**config.mk**
```make
export PLATFORM = ihp-sg13g2
export DESIGN_NAME = johnson_phase_decoder
export DESIGN_NICKNAME = d
export VERILOG_FILES = /design/src/rtl/johnson_phase_decoder.sv
export SDC_FILE = /design/constraint.sdc
export NUM_CORES = 1
export LEC_CHECK = 0
export BUFFER_PORTS_ARGS = -buffer_cell sg13g2_buf_1
export CAP_MARGIN = 30
export CORE_UTILIZATION = 48
export DETAILED_ROUTE_END_ITERATION = 16
export GPL_ROUTABILITY_DRIVEN = 0
export GPL_TIMING_DRIVEN = 0
export PLACE_DENSITY = 0.87
export SYNTH_ARGS = -nofsm -noshare
export SYNTH_HDL_FRONTEND = slang
export SYNTH_SLANG_ARGS = --single-unit
```
**constraint.sdc**
```tcl
create_clock -name clk -period 1.2 [get_ports clk]
set_input_delay 0.18 -clock clk [delete_from_list [all_inputs] [get_ports clk]]
set_output_delay 0.18 -clock clk [all_outputs]
set_load 0.01 [all_outputs]
```
**src/rtl/johnson_phase_decoder.sv**
```systemverilog
// Registers 4-bit Johnson counter codes and decodes them into a phase index and one-hot strobe.
// Also checks sequence legality, flags errors, and counts completed revolutions.
module johnson_phase_decoder #(
    parameter int REV_W = 8
) (
    input  logic             clk,
    input  logic             reset,
    input  logic             en,
    input  logic             n0,
    input  logic             n1,
    input  logic             n2,
    input  logic             n3,
    input  logic             clr_err,
    output logic [2:0]       phase,
    output logic [7:0]       onehot,
    output logic             valid,
    output logic             wrap,
    output logic [REV_W-1:0] rev_count,
    output logic             illegal,
    output logic             seq_err
);

    logic [3:0]       code;
    logic             code_legal;
    logic [2:0]       code_phase;

    logic             primed;
    logic [2:0]       phase_d;
    logic             valid_d;
    logic             primed_d;
    logic             wrap_d;
    logic [REV_W-1:0] rev_d;
    logic             ill_set;
    logic             seq_set;

    assign code = {n0, n1, n2, n3};

    always_comb begin
        code_legal = 1'b1;
        code_phase = 3'd0;
        case (code)
            4'b0000: code_phase = 3'd0;
            4'b1000: code_phase = 3'd1;
            4'b1100: code_phase = 3'd2;
            4'b1110: code_phase = 3'd3;
            4'b1111: code_phase = 3'd4;
            4'b0111: code_phase = 3'd5;
            4'b0011: code_phase = 3'd6;
            4'b0001: code_phase = 3'd7;
            default: code_legal = 1'b0;
        endcase
    end

    // NOTE: every signal gets a default before the branches so no path leaves it unassigned (no latches).
    always_comb begin
        phase_d  = phase;
        valid_d  = valid;
        primed_d = primed;
        wrap_d   = 1'b0;
        rev_d    = rev_count;
        ill_set  = 1'b0;
        seq_set  = 1'b0;
        if (en) begin
            if (!code_legal) begin
                ill_set  = 1'b1;
                valid_d  = 1'b0;
                primed_d = 1'b0;
            end else if (!primed) begin
                phase_d  = code_phase;
                valid_d  = 1'b1;
                primed_d = 1'b1;
            end else if (code_phase == phase + 3'd1) begin
                phase_d = code_phase;
                if (phase == 3'd7) begin
                    wrap_d = 1'b1;
                    rev_d  = rev_count + REV_W'(1);
                end
            end else if (code_phase != phase) begin
                // Resynchronise to the observed phase after a skip.
                seq_set = 1'b1;
                phase_d = code_phase;
            end
        end
    end

    // NOTE: state registers use non-blocking assignments so all flops update from pre-edge values.
    always_ff @(posedge clk or negedge reset) begin
        if (!reset) begin
            phase     <= 3'd0;
            valid     <= 1'b0;
            primed    <= 1'b0;
            wrap      <= 1'b0;
            rev_count <= '0;
            illegal   <= 1'b0;
            seq_err   <= 1'b0;
        end else begin
            phase     <= phase_d;
            valid     <= valid_d;
            primed    <= primed_d;
            wrap      <= wrap_d;
            rev_count <= rev_d;
            // A newly detected error outranks a same-cycle clear.
            illegal   <= ill_set | (illegal & ~clr_err);
            seq_err   <= seq_set | (seq_err & ~clr_err);
        end
    end

    assign onehot = valid ? (8'd1 << phase) : 8'd0;

endmodule

```
==> impl_metrics.toml, run 1 <==
[status]
run_status = "finished with violations"
violations = "setup timing"

[setup_path]
startpoint_type = "flip-flop"
cp.arrival_ns = 1.32
end_kind = "flip-flop"
timing.setup.critical_path_class = "reg -> reg"
cp_max_fo = 7
required_ns = 1.27

[sta]
period_minus_slack_ns = 1.258
slew_headroom_pct = 91.14
fin_hold_ws_ns = 0.1881
fin_crit_sh_pct = 104.8
fmax_mhz = 795.0
skew_ns = 0.006854
worstMarginPinSlew_ns = 0.2222
setup_slack_ns = -0.05792
grt_setup_unrepaired = "true"
finalMaxSlewViolations = 0
finalSetupViolCount = 8
setup_tns_ns = -0.3416
fanout_violations = 0
hold_viol_final = 0

[clock_tree]
clkSlewWorstSetupHoldPaths_ns = 0.05
clockRootBuffer = "buf_2"
htreeDepth = 2
clock_latency_ns = 0.18
cts.sinks = 16
cts_tree = "done"
cts_inserted_buffers = 5
clk_path_buf_depth = 2

[place]
dp_hpwl_um = 3163
place_area_sq_um = 2263
pre_cts_ws_ns = -0.4861
port_buffers = 28

[global_routing]
grt_max_degree = 9
grt-ovfl-total = 0
grt_use_metal3_pct = 8.089
antenna_found_initial = 0
grt_pass1_vias = 1060
grt_pass1_wl_um = 6609
grt_usage_pct = 6.297
gr-usage-metal2_pct = 17.84
top_usage_layer = "Metal2"
use_metal4_pct = 0.6098

[synthesis]
yosys.area_share.simple_pct = 26.85
synth.cell_area_sq_um = 1987
synth-compound-area-share_pct = 8.398
seq_area_frac_synth_pct = 39.45
ys_types = 30
synth.largest_area_cell = "dfrbpq_1"
synth_comb_area_leader = "simple AND/OR/NAND/NOR gates"
synth_top_area_share_pct = 39.45
muxShareOfSynthArea_pct = 8.950
synthCells = 121
synth.avg_cell_area_sq_um = 16.42
synth_seq_cells = 16
synth_xor_area_share_pct = 8.037
ys.warnings.count = 1
syn-num-nets = 129
ys_top_cells_by_area = "dfrbpq_1 (39%), mux2_2 (8.0%), xnor2_1 (6.6%), nor2_1 (5.5%), a221oi_1 (3.7%)"

[run]
cap_violations = 0

[floorplan]
placementRows = 16
chipHeight_um = 99.34
coreArea_sq_um = 3861
nWellTaps = 0
boundaryPins = 31
fp.dieW_um = 99.34
start_util_pct = 51.46
die_area_sq_um = 9867

[route]
wirelength_um = 4221
drc = 0
initialDrtViolationCount = 87
vias = 1100
drt-wirelength-per-cell_um = 23.85
drtAntennaViolNets = 0
dr.pass1.iters = 4
viasPerCell = 6.215

[layout]
multi_input_area_sq_um = 1056
synthToLayoutAreaGrowth_pct = 28.13
n_fill_cell = 182
seq_area_sq_um = 787.5
final_area_sq_um = 2546
layout-drive-gt1-share_pct = 19.77
nets = 187
diodes = 0
final_cell_mix = "buf_1 (43), nor2_1 (14), dfrbpq_1 (14)"
mostFrequentLayoutCell = "buf_1"

[pwr]
p_leak_nw = 102.6
powerDensity_nw_per_um2 = 538.4
peakVddDrop_v = 0.005010
power.total_mw = 1.371

[hold_path]
hp-class = "in -> async"
==> per-layer routing <==
metal | share of wire [%] | wire length [um]
Metal2 | 55 | 2309
Metal5 | 0 | 0
Metal4 | 6.1 | 257
Metal3 | 39 | 1653
==> logic make-up (layout without fill, tap and decap cells) <==
logic type / count (synthesis) / after routing
muxes: 9 / 9
and+or+nand+nor: 58 / 58
xor gates and xnor gates: 11 / 11
DFF: 16 / 16
buffers and inverters: 12 / 68
AOI/OAI and AO/OA: 15 / 15
==> metrics by stage <==
| stage | util [%] | instances |
|---|---|---|
| final | 65.93 | 177 |
| after global routing | 65.93 | 177 |
| after CTS | 63.72 | 174 |
| after detailed placement | 58.60 | 157 |
| after global placement | 57.10 | 149 |
| after floorplan | - | 121 |
==> cell usage after synthesis <==
master,instances
buf_1,1
o21ai_1,3
dfrbpq_1,16
mux2_1,1
nand2_1,7
mux2_2,8
and4_1,2
or3_1,1
a21oi_1,5
and3_2,1
nor2_1,15
xnor2_1,9
or2_1,1
nand3b_1,1
buf_16,1
a22oi_1,2
and2_1,6
inv_1,6
nor2b_2,2
xor2_1,2
a221oi_1,5
nor4_1,1
nor3_1,4
nand4_1,3
nand2b_1,5
and3_1,3
buf_8,3
buf_2,1
nor2b_1,2
nand3_1,4
==> cell type report <==
| cell class | instances | area share, % |
|---|---|---|
| Buffer | 5 | 4.918 |
| Inverter | 6 | 1.283 |
| Sequential cell | 16 | 30.93 |
| Timing Repair Buffer | 52 | 19.60 |
| Clock buffer | 5 | 1.782 |
| Multi-Input combinational cell | 93 | 41.48 |
==> report_power, final <==
group	switching [mW]	internal [mW]	total, mW
Combinational	0.173	0.210	0.384
Sequential	0.0269	0.769	0.796
Clock	0.108	0.0822	0.191
==> flip-flops by register name, indices dropped and copies added (netlist names) <==
name and count:
illegal 1, phase 3, primed 1, rev_count 8, seq_err 1, valid 1
wrap 1
==> critical path: stages (launching register included) <==
cell	delay, ns
dfrbpq_2	0.22
buf_8	0.09
buf_16	0.07
mux2_2	0.17
a221oi_1	0.14
o21ai_1	0.10
buf_4	0.11
a221oi_1	0.15
or2_1	0.10
==> path summary, 6_finish.rpt <==
path                                           from                        to  slack, ns  cells past startpoint
setup reg to reg               phase[1]$_DFFE_PN0P_         seq_err$_DFF_PN0_      -0.06                      8
setup / recovery               phase[1]$_DFFE_PN0P_         seq_err$_DFF_PN0_      -0.06                      8
min in group clk                            clr_err         illegal$_DFF_PN0_       0.22                      3
max in group asynchronous                     reset  rev_count[2]$_DFFE_PN0P_       0.46                      3
hold / removal                                reset  rev_count[7]$_DFFE_PN0P_       0.19                      1
hold reg to reg            rev_count[7]$_DFFE_PN0P_  rev_count[7]$_DFFE_PN0P_       0.28                      1
==> timing repair <==
item                                    in CTS  in global routing
resized for setup                           13                 11
setup buffers                               13                  5
endpoints found under the setup margin      17                 14
pin swaps                                    7                 15
cloned                                       0                  0
hold buffers                                 0                  0
No activity file was read; power rests on OpenSTA's default activity.
==> run 2: changes to the inputs <==
==> constraint.sdc (replaced) <==
create_clock -name clk -period 1.2 [get_ports clk]
set_input_delay 0.12 -clock clk [delete_from_list [all_inputs] [get_ports clk]]
set_output_delay 0.12 -clock clk [all_outputs]
set_load 0.01 [all_outputs]
==> impl_metrics.toml, run 2 (same netlist as run 1, synthesis figures left out) <==
[route]
drc = 0
vias = 1032
viasPerCell = 5.931
initialDrtViolationCount = 67
drt-wirelength-per-cell_um = 24.17
wl_metal3_um = 1543
drtAntennaViolNets = 0
dr.pass1.iters = 4
top_layer_used = "Metal4"
routed-wl-metal4_um = 262
wirelength_um = 4205
wl_metal2_um = 2399

[layout]
final_area_sq_um = 2455
synthToLayoutAreaGrowth_pct = 23.56
mostFrequentLayoutCell = "buf_1"
final_cell_mix = "buf_1 (43), nor2_1 (14), dfrbpq_1 (14)"
largestRegisters = "rev_count x8, phase x3"
largest_reg_flops = 8
layout-drive-gt1-share_pct = 17.82
diodes = 0
post-route-util_pct = 63.58
fin_cells = 174
nets = 184
regMostFlops = "rev_count"

[clock_tree]
clock_latency_ns = 0.18
htreeDepth = 2
cts.sinks = 16
clockRootBuffer = "buf_2"
cts_tree = "done"
clkSlewWorstSetupHoldPaths_ns = 0.05
cts_inserted_buffers = 5
clk_path_buf_depth = 2

[global_routing]
grt-ovfl-total = 0
grt_usage_pct = 6.045
grt_pass1_wl_um = 6343
antenna_found_initial = 0
grt_pass1_vias = 983
grt_max_degree = 9

[pwr]
swShare_pct = 22.27
powerDensity_nw_per_um2 = 544.7
p_comb_share_pct = 26.6
clock_power_share_pct = 14.0
p_seq_share_pct = 59.4
power.total_mw = 1.337
peakVddDrop_v = 0.004146
p_switching_mw = 0.2979
internal_power_mw = 1.039
p_leak_nw = 100.8

[place]
dp.cells = 157
place_area_sq_um = 2263
port_buffers = 28
pre_cts_ws_ns = -0.4441
dp_hpwl_um = 3232

[sta]
setup_tns_ns = -0.3344
period_minus_slack_ns = 1.275
worstMarginPinSlew_ns = 0.2439
fmax_mhz = 784.1
finalSetupViolCount = 9
setup_slack_ns = -0.07532
fin_hold_ws_ns = 0.1405
hold_viol_final = 0
finalMaxSlewViolations = 0
grt_setup_unrepaired = "true"
skew_ns = 0.001987
slew_headroom_pct = 90.27
fin_crit_sh_pct = 106.3
fanout_violations = 0

[floorplan]
start_util_pct = 51.46
nWellTaps = 0
die_area_sq_um = 9867
coreArea_sq_um = 3861
boundaryPins = 31
placementRows = 16
fp.dieW_um = 99.34
chipHeight_um = 99.34

[setup_path]
required_ns = 1.27
cp.arrival_ns = 1.34
timing.setup.critical_path_class = "reg -> reg"
reg2reg_depth = 8
startpoint_type = "flip-flop"
rr_endpoint = "seq_err$_DFF_PN0_"
r2r_start = "phase[1]$_DFFE_PN0P_"
r2r_slack_ns = -0.08
end_kind = "flip-flop"
cp_max_fo = 8

[status]
run_status = "finished with violations"
violations = "setup timing"

[hold_path]
hp-class = "in -> async"

[run]
cap_violations = 0
==> run 2: changes by cell type in the layout (fill, tap and decap cells not counted) <==
cell and change:
nor4_1 +1, buf_8 -4, nor4_2 -1, buf_4 +1
==> run 2: power groups by stage <==
stage | logic [mW] | clock network (mW) | registers, mW
global route | 0.384 | 0.216 | 0.798
global placement | 0.276 | 0 | 0.801
CTS | 0.338 | 0.193 | 0.791
floorplan | 0.205 | 0 | 0.804
detailed placement | 0.303 | 0 | 0.802
finish | 0.356 | 0.187 | 0.794
==> run 2: final cells by class <==
class	instances	area [sq um]
Clock buffer	5	45.36
Timing Repair Buffer	49	419.1
Inverter	6	32.66
Buffer	5	125.2
Fill cell	210	1406
Multi-Input combinational cell	93	1045
Sequential cell	16	787.5
==> run 2: how the worst max path moves through the flow <==
stage	start	endpoint	cells past startpoint
floorplan	n3	rev_count[2]$_DFFE_PN0P_	8
global placement	n0	rev_count[5]$_DFFE_PN0P_	8
detailed placement	phase[1]$_DFFE_PN0P_	seq_err$_DFF_PN0_	9
CTS	phase[1]$_DFFE_PN0P_	seq_err$_DFF_PN0_	8
global route	phase[1]$_DFFE_PN0P_	rev_count[2]$_DFFE_PN0P_	8
finish	phase[1]$_DFFE_PN0P_	seq_err$_DFF_PN0_	8
==> run 2: worst max-delay path, cell delays in order (launching register included) <==
cell,delay [ns]
dfrbpq_2,0.20
buf_8,0.08
buf_16,0.06
mux2_2,0.18
a221oi_1,0.16
o21ai_1,0.12
buf_4,0.12
a221oi_1,0.13
or2_1,0.10
==> run 2: repair_timing <==
action	CTS	global route
pin swaps	7	8
resized for setup	11	6
hold buffers	0	0
setup buffers	9	5
endpoints found under the setup margin	13	11
==> run 2: layer usage <==
layer	vias up	global-route usage, %
Metal4	0	0.4573
Metal1	541	-
Metal5	-	0
Metal2	441	17.94
Metal3	50	7.249
==> run 3: changes to the inputs <==
==> constraint.sdc (replaced) <==
create_clock -name clk -period 1.2 [get_ports clk]
set_input_delay 0.06 -clock clk [delete_from_list [all_inputs] [get_ports clk]]
set_output_delay 0.06 -clock clk [all_outputs]
set_load 0.01 [all_outputs]
==> impl_metrics.toml, run 3 (same netlist as run 1, synthesis figures left out) <==
[global_routing]
grt_usage_pct = 6.045
antenna_found_initial = 0
grt_pass1_wl_um = 6343
grt-ovfl-total = 0
grt_pass1_vias = 983
grt_max_degree = 9

[layout]
largest_reg_flops = 8
nets = 182
fin_cells = 172
largestRegisters = "rev_count x8, phase x3"
layout-drive-gt1-share_pct = 17.44
final_area_sq_um = 2431
synthToLayoutAreaGrowth_pct = 22.37
regMostFlops = "rev_count"
mostFrequentLayoutCell = "buf_1"
final_cell_mix = "buf_1 (41), nor2_1 (15), dfrbpq_1 (14)"
diodes = 0

[route]
drc = 0
dr.pass1.iters = 4
drt-wirelength-per-cell_um = 24.06
wirelength_um = 4138
drtAntennaViolNets = 0
viasPerCell = 6.000
vias = 1032
initialDrtViolationCount = 78

[setup_path]
critPathMaxStageDelay_ns = 0.20
startpoint_type = "flip-flop"
end_kind = "flip-flop"
required_ns = 1.27
timing.setup.critical_path_class = "reg -> reg"
cp.arrival_ns = 1.34
crit_chain = "buf_8, buf_16, mux2_2, a221oi_1, o21ai_1, buf_4, a221oi_1, or2_1"
reg2reg_depth = 8
cpMaxStageDelayCell = "dfrbpq_2"
cpMostUsedCell = "a221oi_1"
cp_max_fo = 8

[clock_tree]
htreeDepth = 2
cts_tree = "done"
cts_inserted_buffers = 5
clkSlewWorstSetupHoldPaths_ns = 0.05
clock_latency_ns = 0.18
clk_path_buf_depth = 2
clockRootBuffer = "buf_2"
cts.sinks = 16

[sta]
hold_viol_final = 0
skew_ns = 0.002838
setup_slack_ns = -0.06858
fin_crit_sh_pct = 105.7
fin_hold_ws_ns = 0.07820
grt_setup_unrepaired = "true"
worstMarginPinSlew_ns = 0.2306
finalSetupViolCount = 9
finalMaxSlewViolations = 0
fanout_violations = 0
slew_headroom_pct = 90.80
period_minus_slack_ns = 1.269
fmax_mhz = 788.3
setup_tns_ns = -0.2346

[place]
pre_cts_ws_ns = -0.4441
dp.cells = 157
port_buffers = 28
place_area_sq_um = 2263
dp_hpwl_um = 3232

[status]
violations = "setup timing"
run_status = "finished with violations"

[floorplan]
placementRows = 16
fp.dieW_um = 99.34
coreArea_sq_um = 3861
die_area_sq_um = 9867
boundaryPins = 31
nWellTaps = 0
chipHeight_um = 99.34
start_util_pct = 51.46

[hold_path]
hp-class = "in -> async"

[pwr]
powerDensity_nw_per_um2 = 547.6
peakVddDrop_v = 0.004126
p_leak_nw = 101.9

[run]
cap_violations = 0
==> run 3: critical path: cells and delay by family, from the launching register on <==
kind	cells	cell delay [ns]
multiplexers	1	0.18
flip-flops	1	0.20
AO/OA/AOI/OAI	3	0.41
buffers and inverters	3	0.26
AND/OR/NAND/NOR	1	0.11
==> run 3: worst paths after layout <==
check	slack [ns]	end	from
worst min-delay path	0.08	rev_count[7]$_DFFE_PN0P_	reset
max in group asynchronous	0.60	rev_count[5]$_DFFE_PN0P_	reset
worst min register to register	0.28	rev_count[7]$_DFFE_PN0P_	rev_count[7]$_DFFE_PN0P_
worst max-delay path	-0.07	seq_err$_DFF_PN0_	phase[1]$_DFFE_PN0P_
worst max register to register	-0.07	seq_err$_DFF_PN0_	phase[1]$_DFFE_PN0P_
min in group clk	0.10	illegal$_DFF_PN0_	clr_err
==> run 3: where the power goes <==
part	switching (mW)	internal, mW
Combinational	0.165	0.186
Sequential	0.0244	0.769
Clock	0.104	0.0821
==> run 3: repair_timing <==
action | in CTS | in global routing
endpoints found under the setup margin | 13 | 11
setup buffers | 9 | 3
gates resized for setup | 11 | 4
hold buffers | 0 | 0
pin swaps | 7 | 7
==> run 3: stage by stage <==
step           power, mW  util [%]
2_1_floorplan      1.009         -
3_3_place_gp       1.078     57.10
3_5_place_dp       1.105     58.60
4_1_cts            1.322     62.27
5_1_grt            1.392     62.97
6_report           1.331     62.97
==> run 3: cell type report <==
type,count,area (sq um)
flip-flops and latches,16,787.5
repair buffers,47,399.2
multi-input cells,93,1041
plain buffers,5,125.2
inverters,6,32.66
clock buffers,5,45.36
fillers,209,1430
==> run 3: routing by layer <==
layer	part of all wire [%]	GRT usage [%]	wire length (um)
Metal2	58	17.94	2392
Metal4	4.7	0.4573	194
Metal5	0	0	0
Metal3	37	7.249	1551
